File: src/rtl/rx_async_core.sv
// UART receive engine: 16x oversampled start/data/parity/stop framing with
// either a hold register (rxrdy/overflow) or a one-clk write strobe to an external FIFO.
module rx_async_core #(
    parameter bit RX_FIFO = 1'b0
) (
    input  logic       clk,
    input  logic       reset,
    input  logic       baud_clock,
    input  logic       rx,
    input  logic       bit8,
    input  logic       parity_en,
    input  logic       odd_n_even,
    input  logic       read_rx_byte,
    input  logic       clear_status,
    input  logic       fifo_full,
    output logic [7:0] rx_dout,
    output logic       rxrdy,
    output logic       parity_err,
    output logic       framing_err,
    output logic       overflow,
    output logic       fifo_write_rx
);

    typedef enum logic [2:0] {
        RX_IDLE,
        RX_START,
        RX_DATA,
        RX_PARITY,
        RX_STOP,
        RX_BREAK
    } rx_state_t;

    rx_state_t  state;
    logic       rx_m, rx_s;
    logic [3:0] samp_cnt;
    logic [2:0] bit_cnt;
    logic [7:0] shift;
    logic       data_xor;
    logic       par_err_next;
    logic       mid_bit;
    logic       last_bit;
    logic       frame_done;

    always_ff @(posedge clk or posedge reset) begin
        if (reset) begin
            rx_m <= 1'b1;
            rx_s <= 1'b1;
        end else begin
            rx_m <= rx;
            rx_s <= rx_m;
        end
    end

    assign mid_bit    = baud_clock && (samp_cnt == 4'hF);
    assign last_bit   = (bit_cnt == (bit8 ? 3'd7 : 3'd6));
    assign frame_done = (state == RX_STOP) && mid_bit;

    always_ff @(posedge clk or posedge reset) begin
        if (reset) begin
            state        <= RX_IDLE;
            samp_cnt     <= 4'd0;
            bit_cnt      <= 3'd0;
            shift        <= 8'h00;
            data_xor     <= 1'b0;
            par_err_next <= 1'b0;
        end else begin
            case (state)
                RX_IDLE: begin
                    samp_cnt <= 4'd0;
                    bit_cnt  <= 3'd0;
                    if (!rx_s)
                        state <= RX_START;
                end
                RX_START: begin
                    // Re-check the line half a bit in; a high here was a glitch.
                    if (baud_clock) begin
                        if (samp_cnt == 4'd7) begin
                            samp_cnt <= 4'd0;
                            if (rx_s) begin
                                state <= RX_IDLE;
                            end else begin
                                state        <= RX_DATA;
                                bit_cnt      <= 3'd0;
                                data_xor     <= 1'b0;
                                par_err_next <= 1'b0;
                            end
                        end else begin
                            samp_cnt <= samp_cnt + 4'd1;
                        end
                    end
                end
                RX_DATA: begin
                    if (baud_clock)
                        samp_cnt <= samp_cnt + 4'd1;
                    if (mid_bit) begin
                        // LSB first: each new bit enters at the top of the character.
                        if (bit8)
                            shift <= {rx_s, shift[7:1]};
                        else
                            shift <= {1'b0, rx_s, shift[6:1]};
                        data_xor <= data_xor ^ rx_s;
                        bit_cnt  <= bit_cnt + 3'd1;
                        if (last_bit)
                            state <= parity_en ? RX_PARITY : RX_STOP;
                    end
                end
                RX_PARITY: begin
                    if (baud_clock)
                        samp_cnt <= samp_cnt + 4'd1;
                    if (mid_bit) begin
                        par_err_next <= rx_s ^ odd_n_even ^ data_xor;
                        state        <= RX_STOP;
                    end
                end
                RX_STOP: begin
                    if (baud_clock)
                        samp_cnt <= samp_cnt + 4'd1;
                    if (mid_bit)
                        state <= rx_s ? RX_IDLE : RX_BREAK;
                end
                RX_BREAK: begin
                    samp_cnt <= 4'd0;
                    if (rx_s)
                        state <= RX_IDLE;
                end
                default: state <= RX_IDLE;
            endcase
        end
    end

    always_ff @(posedge clk or posedge reset) begin
        if (reset) begin
            rx_dout       <= 8'h00;
            rxrdy         <= 1'b0;
            parity_err    <= 1'b0;
            framing_err   <= 1'b0;
            overflow      <= 1'b0;
            fifo_write_rx <= 1'b1;
        end else begin
            fifo_write_rx <= 1'b1;
            if (clear_status)
                overflow <= 1'b0;
            if (!RX_FIFO && read_rx_byte)
                rxrdy <= 1'b0;
            // Later assignments win, so a completion overrides the read/clear above.
            if (frame_done) begin
                if (RX_FIFO) begin
                    framing_err <= ~rx_s;
                    parity_err  <= parity_en & par_err_next;
                    if (!fifo_full) begin
                        rx_dout       <= shift;
                        fifo_write_rx <= 1'b0;
                    end else begin
                        overflow <= 1'b1;
                    end
                end else if (!rxrdy || read_rx_byte) begin
                    framing_err <= ~rx_s;
                    parity_err  <= parity_en & par_err_next;
                    rx_dout     <= shift;
                    rxrdy       <= 1'b1;
                end else begin
                    overflow <= 1'b1;
                end
            end
        end
    end

endmodule

File: config.mk
export PLATFORM = asap7
export DESIGN_NAME = rx_async_core
export DESIGN_NICKNAME = d
export VERILOG_FILES = /design/src/rtl/rx_async_core.sv
export SDC_FILE = /design/constraint.sdc
export NUM_CORES = 1
export LEC_CHECK = 0
export ABC_CLOCK_PERIOD_IN_PS = 399
export BUFFER_PORTS_ARGS = -buffer_cell BUFx2_ASAP7_75t_R
export CORE_UTILIZATION = 53
export CORNER = WC
export DETAILED_ROUTE_END_ITERATION = 8
export PLACE_DENSITY = 0.77
export SLEW_MARGIN = 40
export SYNTH_ARGS = -nofsm -noshare
export SYNTH_HDL_FRONTEND = slang
export SYNTH_SLANG_ARGS = --single-unit
File: constraint.sdc
# times in ps, capacitances in fF
create_clock -name clk -period 399 [get_ports clk]
set_clock_uncertainty 15 [all_clocks]
set_input_delay 39.9 -clock clk [delete_from_list [all_inputs] [get_ports clk]]
set_output_delay 39.9 -clock clk [all_outputs]
set_load 5 [all_outputs]
==> flow_summary.ini, run 1 <==
[global_routing]
grt_use_total_pct = 7.65
first_global_vias = 2007
grt_start_max_net_pins = 26
grt_overflow = 0
gr-usage-m2_pct = 17.4
use_m4_pct = 2.64
global_route.peak_usage_layer = M2
grt_first_pass_wirelength_um = 862
global_route_m3_utilization_pct = 14.9

[die]
floorplan.rows = 27
initial_utilization_pct = 54.6
dieArea_um2 = 89.4
die_x_um = 9.46
core_um2 = 53.9
die_h_um = 9.46
ioPinCount = 23

[layout]
layoutNonFillerInstCount = 355
areaGrowthSynthToFinish_pct = 24.7
final_core_utilization_pct = 68.2
area_occupied_by_multi_input_gates_um2 = 13.8
num_antenna_cells = 0
final_area_um2 = 36.8
nNetsFinal = 311
seqCellArea_um2 = 12.9
fillers = 323
ratio_of_cells_with_drive_above_1_in_the_final_layout_pct = 43.5

[flow_run]
max-cap-violations = 0

[status]
run_status = complete, no violations

[sta]
finalHoldWorstSlack_ps = 6.71
max_clock_freq_mhz = 2520
relSlewSlack_pct = 64.3
final.setup.tns_ps = 0
final_setup_violating_endpoints = 0
timing.final.crit_period_ps = 397
final.period_utilization_pct = 99.6
rsz0062_at_grt = yes
worst_slew_pin_slew_ps = 114
slew_violations = 0
hold_violations = 0

[clocking]
worst_setup_hold_path_clk_slew_ps = 47
worst_skew_pair.late_latency_ps = 77
tritoncts = done
cts-root-buf = BUFx2
cts_num_sinks = 34
clk_path_buf_depth = 2
tritoncts_buffer_count = 5
cts.htree.levels = 2

[synthesis]
post-synth-top-count-cell = DFFASRHQNx1
synth-async-reset-ratio_pct = 100
ys_seq_elements = 34
synthDominantAreaCellType = DFFASRHQNx1
sequential_share_of_the_synthesized_area_pct = 43.7
synth_top_flop_cell = DFFASRHQNx1
most_instantiated_cells_after_synthesis = DFFASRHQNx1, INVx1, OA21x2
ys_types = 39
synth.avg_cell_area_um2 = 0.142
netlist_area_um2 = 29.5
synth_warnings = 1
synth_top_cells_by_area = DFFASRHQNx1, OA21x2, NAND2x1
post-synth-top-area-fraction_pct = 43.7
gate_count_post_synth = 208

[power]
leakage_power_total_uw = 0.399
powerDensity_nw_per_um2 = 7450
vdd_ir_drop_max_uv = 2110

[placed_design]
dpl.cell_count = 334
post-dp-hpwl_um = 408
dpl_cell_area_um2 = 35.0
numPortBuffers = 20
finalWeightedCongestion = 0.528

[worst_hold_path]
worst_hold_path_type = input pin to asynchronous set/reset pin

[detailed_routing]
drc = 0
initialDrtViolationCount = 22
detail_route.wl_per_cell_um = 1.47
postRouteAntennaNets = 0
vias = 2178
drt-pass1-iter-count = 4
postRouteWirelength_um = 522
avgViaCountPerCell = 6.14

[worst_setup_path]
critical_path_class = flip-flop to flip-flop
setup.reg_to_reg.worst_slack_ps = 2
timing.reg2reg.worst_path_depth = 5
worst_r2r_startpoint = samp_cnt[2]
timing.critical_path.required_ps = 431
worst-endpoint-arrival_ps = 430
critical_path.startpoint = samp_cnt[2]
crit_path_max_fanout = 4
setup.worst_path.start_class = flip-flop
endpoint = parity_err
cp_capture_type = flip-flop
regToRegEndpoint = parity_err
## layout by cell type (no fill, tap or decap), types with 2 or more instances in the layout
master and count:
BUFx6f 2, NOR2x1 3, NAND2x1 19, AOI21x1 6, AO21x1 10, DFFASRHQNx1 34
AO32x1 2, AND2x2 10, OAI21x1 6, INVx2 6, AND3x1 11, OA21x2 21
BUFx2 59, XNOR2x2 3, OA211x2 8, OR2x2 2, INVx1 24, TIEHIx1 35
OR4x1 3, BUFx3 8, AND4x1 2, OR3x1 9
## worst min-delay path by stage
| stage | startpoint | endpoint | slack [ps] | cells past startpoint |
|---|---|---|---|---|
| 6_report | reset | state[1] | 7 | 4 |
| 5_1_grt | reset | samp_cnt[2] | 4 | 4 |
| 4_1_cts | bit8 | shift[7] | 0.5 | 3 |
| 3_5_place_dp | rx | rx_m | 32 | 1 |
| 3_3_place_gp | rx | rx_m | 32 | 1 |
| 2_1_floorplan | rx | rx_m | 6 | 0 |
## per-layer routing
metal,part of all wire (%),routed length [µm]
M4,10,53
M2,38,196
M7,0,0
M3,49,256
M5,2.9,15
M6,0,0
## state kept, by name, indices dropped and copies added (netlist names)
register and cells:
bit_cnt 3, data_xor 1, framing_err 1, overflow 1, par_err_next 1, parity_err 1
rx_dout 8, rx_m 1, rx_s 1, rxrdy 1, samp_cnt 4, shift 8
state 3
## per-stage QoR
stage          setup slack, ps  power [µW]
5_1_grt                  -10.5         285
3_3_place_gp              1.01         227
3_5_place_dp             -3.01         229
2_1_floorplan            0.260         197
6_report                  1.55         274
4_1_cts                  -2.36         273
## power by group
| part | leakage [µW] | internal, µW | total (µW) | switching [µW] |
|---|---|---|---|---|
| Clock | 0.00908 | 17.4 | 42.9 | 25.5 |
| Sequential | 0.0752 | 66.8 | 73.2 | 6.33 |
| Combinational | 0.314 | 80.9 | 158 | 76.5 |
| Total | 0.399 | 165 | 274 | 108 |
## timing repair
action	in CTS	in global routing
resized for setup	2	2
pin swaps	6	3
hold buffers	10	1
setup buffers	0	3
endpoints found under the setup margin	4	14
hold endpoints to repair	13	1
## layout make-up
type,instances,area share (%)
Multi-Input combinational cell,131,37.6
Sequential cell,34,35.1
Tap cell,54,4.28
Clock inverter,1,0.198
Inverter,30,3.81
Tie cell,35,4.17
Timing Repair Buffer,64,13.4
Clock buffer,6,1.47
## critical path, stage by stage, from the launching register on
cell,delay [ps]
DFFASRHQNx1,114
OR3x1,58
OR3x1,58
OR4x1,59
OR3x1,50
OAI21x1,14
## logic make-up (layout without fill, tap and decap cells)
family / count (synthesis) / after routing / share of synthesized area [%]
simple gates: 67 / 67 / 21.7
compound gates: 60 / 60 / 23.0
buf+inv: 42 / 101 / 9.25
flops: 34 / 34 / 43.7
xor+xnor: 4 / 4 / 2.23
other cells: 1 / 35 / 0.148
Note: power is estimated with default switching activity, not from simulation.
==> run 2, diff against run 1 <==
Settings changed: ABC_AREA set to 1.
==> run 2 against run 1 <==
Against the previous run: clock-buffer cell count unchanged; flip-flop and latch count unchanged; non-clock buffer count decreased by 7; maximum frequency increased by 1.1%; hold slack better by 11 ps; total power shrank 11%; critical path type unchanged; synthesized cell count increased by 5.3%; area after synthesis increased by 1.3%; global-route usage decreased by 0.80 points; sequential power down 10%; setup slack improved by 4.2 ps; via count shrank 5.7%.
==> flow_summary.ini, run 2 <==
[detailed_routing]
drt-pass1-iter-count = 2
vias = 2054
avgViaCountPerCell = 5.63
wirelength_m2_um = 185
routed_m3_length_um = 256
postRouteAntennaNets = 0
drc = 0
detail_route.wl_per_cell_um = 1.36
m4_wirelength_um = 33
initialDrtViolationCount = 26
postRouteWirelength_um = 495

[die]
floorplan.rows = 27
initial_utilization_pct = 54.9
core_um2 = 54.3
ioPinCount = 23
die_x_um = 9.50
dieArea_um2 = 90.3
die_h_um = 9.50

[power]
powerDensity_nw_per_um2 = 6430
vdd_ir_drop_max_uv = 2250
leakage_power_total_uw = 0.409

[synthesis]
synthDominantAreaCellType = DFFASRHQNx1
synth.avg_cell_area_um2 = 0.136
ys_seq_elements = 34
synth_top_cells_by_area = DFFASRHQNx1, NOR2x1, NAND2x1
synth-async-reset-ratio_pct = 100
gate_count_post_synth = 219
synth_top_flop_cell = DFFASRHQNx1
sequential_share_of_the_synthesized_area_pct = 43.2
netlist_area_um2 = 29.8
post-synth-top-count-cell = INVx1
post-synth-top-area-fraction_pct = 43.2
ys_types = 32
synth_warnings = 1
most_instantiated_cells_after_synthesis = INVx1, DFFASRHQNx1, NOR2x1

[sta]
rsz0062_at_grt = yes
relSlewSlack_pct = 65.6
hold_violations = 0
final.period_utilization_pct = 98.6
max_clock_freq_mhz = 2540
final.setup.tns_ps = 0
timing.final.crit_period_ps = 393
finalHoldWorstSlack_ps = 18.1
final_setup_violating_endpoints = 0
slew_violations = 0
fin_worst_setup_slack_ps = 5.72
worst_slew_pin_slew_ps = 110

[worst_setup_path]
timing.critical_path.required_ps = 432
cp_capture_type = flip-flop
timing.critical_path.slowest_stage_cell = DFFASRHQNx1
worst_r2r_startpoint = samp_cnt[1]
critical_path.startpoint = samp_cnt[1]
critPathMaxStageDelay_ps = 116
crit_path_max_fanout = 6
critical_path_class = flip-flop to flip-flop
setup.worst_path.start_class = flip-flop
worst_path_most_repeated_cell = OAI21x1
worstPathCellList = NOR2x2 > NAND2x2 > OAI21x1 > OAI21x1 > INVx3 > NAND3x1 > NAND2x1
crit_family = flip-flops
worst-endpoint-arrival_ps = 426
worst-path-buf-inv = 1

[clocking]
worst_skew_pair.late_latency_ps = 76
tritoncts_buffer_count = 5
worst_setup_hold_path_clk_slew_ps = 46
tritoncts = done
cts_num_sinks = 34
cts-root-buf = BUFx2
cts.htree.levels = 2
clk_path_buf_depth = 2

[layout]
leading_registers_by_flop_count = rx_dout (8), shift (8), samp_cnt (4)
layoutNonFillerInstCount = 365
nNetsFinal = 321
mostFrequentLayoutCells = BUFx2, INVx1, TIEHIx1
ratio_of_cells_with_drive_above_1_in_the_final_layout_pct = 35.0
final_common_cell = BUFx2
fillers = 302
final_core_utilization_pct = 69.7
num_antenna_cells = 0
areaGrowthSynthToFinish_pct = 26.9

[placed_design]
dpl.cell_count = 328
post-dp-hpwl_um = 350
dpl_worst_slack_ps = 3.36
numPortBuffers = 20
finalWeightedCongestion = 0.495

[global_routing]
grt_first_pass_wirelength_um = 786
first_global_vias = 1855
grt_start_max_net_pins = 27
grt_overflow = 0
grt_use_total_pct = 6.86

[worst_hold_path]
hold_path_startpoint = bit8
worst_hold_path_type = input pin to flip-flop

[flow_run]
max-cap-violations = 0

[status]
run_status = complete, no violations
==> run 2: changes by cell type after synthesis, moves of 5 or more <==
| cell | previous run | this run |
|---|---|---|
| AND3x1 | 12 | 2 |
| OR3x1 | 9 | 3 |
| AND2x2 | 10 | 2 |
| OA211x2 | 8 | 0 |
| OAI21x1 | 6 | 16 |
| NOR2x1 | 3 | 33 |
| AO21x2 | 1 | 10 |
| OA21x2 | 21 | 5 |
| NAND3x1 | 0 | 5 |
| INVx1 | 25 | 38 |
==> run 2: final timing paths <==
check,to,cells after the start,slack (ps)
setup reg to reg,state[0],7,6
hold reg to reg,rx_s,1,55
min in group asynchronous,overflow,5,27
max in group asynchronous,state[0],7,209
hold / removal,shift[7],4,18
setup / recovery,state[0],7,6
==> run 2: report_power, final <==
| group | switching [µW] | internal [µW] | total (µW) |
|---|---|---|---|
| Sequential | 3.82 | 61.8 | 65.7 |
| Clock | 25.0 | 17.4 | 42.5 |
| Combinational | 82.8 | 52.1 | 135 |
| Total | 112 | 131 | 243 |
==> run 2: kinds of logic after synthesis <==
family                    count (synthesis)  share of synthesized area (%)
buffers and inverters                    50                           9.97
AOI/OAI and AO/OA                        52                           18.6
other                                     1                          0.147
and+or+nand+nor                          80                           27.1
xor gates and xnor gates                  2                           1.07
DFF                                      34                           43.2
==> run 2: layer usage <==
layer / up-vias / track usage [%] / share of wire (%)
M6: 0 / 0 / 0
M2: 1122 / 14.8 / 37
M5: 0 / 3.07 / 4.0
M4: 19 / 1.93 / 6.7
M3: 87 / 13.8 / 52
M7: - / 0 / 0
M1: 826 / - / -
==> run 2: timing repair <==
item / in CTS / in global routing
resized for setup: 0 / 9
endpoints found under the setup margin: 5 / 21
pin swaps: 0 / 15
setup buffers: 2 / 13
cloned: 0 / 2
endpoints found under the hold margin: 27 / 5
hold buffers: 9 / 2
==> run 2: cell type report <==
type	instances	area [µm²]	share of cell area [%]
Clock buffer	6	0.539	1.42
Clock inverter	1	0.0729	0.193
Inverter	42	1.97	5.20
Multi-Input combinational cell	136	14.7	38.8
Sequential cell	34	12.9	34.0
Tap cell	54	1.57	4.16
Tie cell	35	1.53	4.04
Timing Repair Buffer	57	4.61	12.2
==> run 2: worst reg2reg max path, stage by stage, from the launching register on <==
cell and delay [ps]:
DFFASRHQNx1 116, NOR2x2 29, NAND2x2 27, OAI21x1 44, OAI21x1 60, INVx3 32, NAND3x1 21, NAND2x1 20
==> run 2: through the flow <==
stage	cell area, µm²	total power, µW
after global placement	34.2	182
final	37.9	243
after CTS	35.7	227
after detailed placement	34.2	184
after floorplan	31.3	171
after global routing	37.9	253
==> run 3, diff against run 2 <==
Settings changed: SETUP_SLACK_MARGIN set to 30.0.
==> run 3 against run 2 <==
Against the previous run: core utilization rose by 2.2 points; flip-flop and latch count is the same; sequential power about the same; first-iteration DRC count down 31%; maximum frequency rose by 2.5%; largest power group unchanged.
==> flow_summary.ini, run 3 (same netlist as run 2, synthesis figures left out) <==
[status]
run_status = complete, no violations

[clocking]
cts-root-buf = BUFx2
clk_path_buf_depth = 2
worst_setup_hold_path_clk_slew_ps = 48
tritoncts = done
cts.htree.levels = 2
worst_skew_pair.late_latency_ps = 77
tritoncts_buffer_count = 5
cts_num_sinks = 34

[detailed_routing]
vias = 2080
detail_route.wl_per_cell_um = 1.37
routed_m3_length_um = 261
drc = 0
m4_wirelength_um = 46
wirelength_m2_um = 181
initialDrtViolationCount = 18
avgViaCountPerCell = 5.61
drt-pass1-iter-count = 3
postRouteAntennaNets = 0
postRouteWirelength_um = 507

[placed_design]
finalWeightedCongestion = 0.496
dpl.cell_count = 327
post-dp-hpwl_um = 341
numPortBuffers = 20

[global_routing]
grt_first_pass_wirelength_um = 819
first_global_vias = 1911
grt_use_total_pct = 7.18
grt_overflow = 0
grt_start_max_net_pins = 28

[sta]
timing.final.crit_period_ps = 384
rsz0062_at_grt = yes
slew_violations = 0
final_setup_violating_endpoints = 0
worst_slew_pin_slew_ps = 88.3
final.period_utilization_pct = 96.2
relSlewSlack_pct = 72.4
hold_violations = 0
max_clock_freq_mhz = 2610
final.setup.tns_ps = 0

[power]
sequentialPowerShare_pct = 25.9
powerDensity_nw_per_um2 = 6480
vdd_ir_drop_max_uv = 2290
sw_frac_of_total_pct = 45.5
clockPowerShare_pct = 17.1
internal_power_uw = 138
power.switching_uw = 115
leakage_power_total_uw = 0.435
combinational_cell_fraction_of_total_power_pct = 57.0

[die]
core_um2 = 54.3
dieArea_um2 = 90.3
die_x_um = 9.50
floorplan.rows = 27
initial_utilization_pct = 54.9
ioPinCount = 23
die_h_um = 9.50

[worst_setup_path]
crit_path_max_fanout = 8
critical_path_class = flip-flop to flip-flop
setup.worst_path.start_class = flip-flop
timing.critical_path.required_ps = 435
worst-endpoint-arrival_ps = 420
cp_capture_type = flip-flop

[flow_run]
max-cap-violations = 0

[layout]
num_antenna_cells = 0
final_common_cell = BUFx2
ratio_of_cells_with_drive_above_1_in_the_final_layout_pct = 38.2
leading_registers_by_flop_count = rx_dout (8), shift (8), samp_cnt (4)
areaGrowthSynthToFinish_pct = 30.8
layoutNonFillerInstCount = 371
mostFrequentLayoutCells = BUFx2, INVx1, TIEHIx1
final_core_utilization_pct = 71.9
nNetsFinal = 327

[worst_hold_path]
worst_hold_path_type = input pin to flip-flop
-- run 3: cell type report --
cell class / count / area, µm²
repair buffers: 61 / 5.06
well taps: 54 / 1.57
fillers: 273 / 15.3
clock inverters: 1 / 0.0729
multi-input cells: 138 / 15.4
flip-flops and latches: 34 / 12.9
inverters: 42 / 1.98
clock buffers: 6 / 0.539
tie cells: 35 / 1.53
-- run 3: critical path: stages, from the launching register on --
cell and delay (ps):
DFFASRHQNx1 100, BUFx6f 41, NAND2x2 26, NOR2x2 34
BUFx6f 37, AND2x6 43, NAND2x1 21, OA21x2 36
-- run 3: worst paths after layout --
kind	startpoint	to	slack, ps	cells past startpoint
setup / recovery	state[2]	shift[1]	15	7
hold / removal	bit8	shift[7]	12	4
setup reg to reg	state[2]	shift[1]	15	7
hold reg to reg	rx_m	rx_s	52	1
max in group asynchronous	reset	shift[0]	221	7
min in group asynchronous	reset	rxrdy	30	5
-- run 3: what timing repair did --
item | in CTS | in global routing
pin swaps | 12 | 12
gates resized for setup | 8 | 12
setup buffers | 8 | 12
endpoints found under the setup margin | 30 | 30
endpoints found under the hold margin | 27 | 6
cloned | 2 | 2
hold buffers | 9 | 2
-- run 3: power groups by stage --
stage	clock (µW)	sequential, µW	combinational, µW
2_1_floorplan	0	67.4	104
3_3_place_gp	0	67.8	114
3_5_place_dp	0	67.9	115
4_1_cts	44.1	65.8	131
5_1_grt	46.4	65.9	151
6_report	43.1	65.5	144
-- run 3: per-stage QoR --
stage / worst slack (ps) / instance area, µm² / power, µW / hold slack [ps]
finish: 15.2 / 39.0 / 253 / 11.9
global route: 3.24 / 39.0 / 263 / 8.25
CTS: 10.6 / 36.7 / 241 / 8.20
detailed placement: 1.87 / 34.1 / 183 / 31.8
global placement: 7.79 / 34.1 / 182 / 31.8
floorplan: 16.4 / 31.4 / 171 / 6.04
-- run 3: metal layers --
metal,global-route usage (%),up-vias,part of all wire [%]
M6,0,0,0
M4,2.53,19,9.1
M2,14.8,1111,36
M5,2.74,0,3.4
M7,0,-,0
M3,14.9,109,51
M1,-,841,-
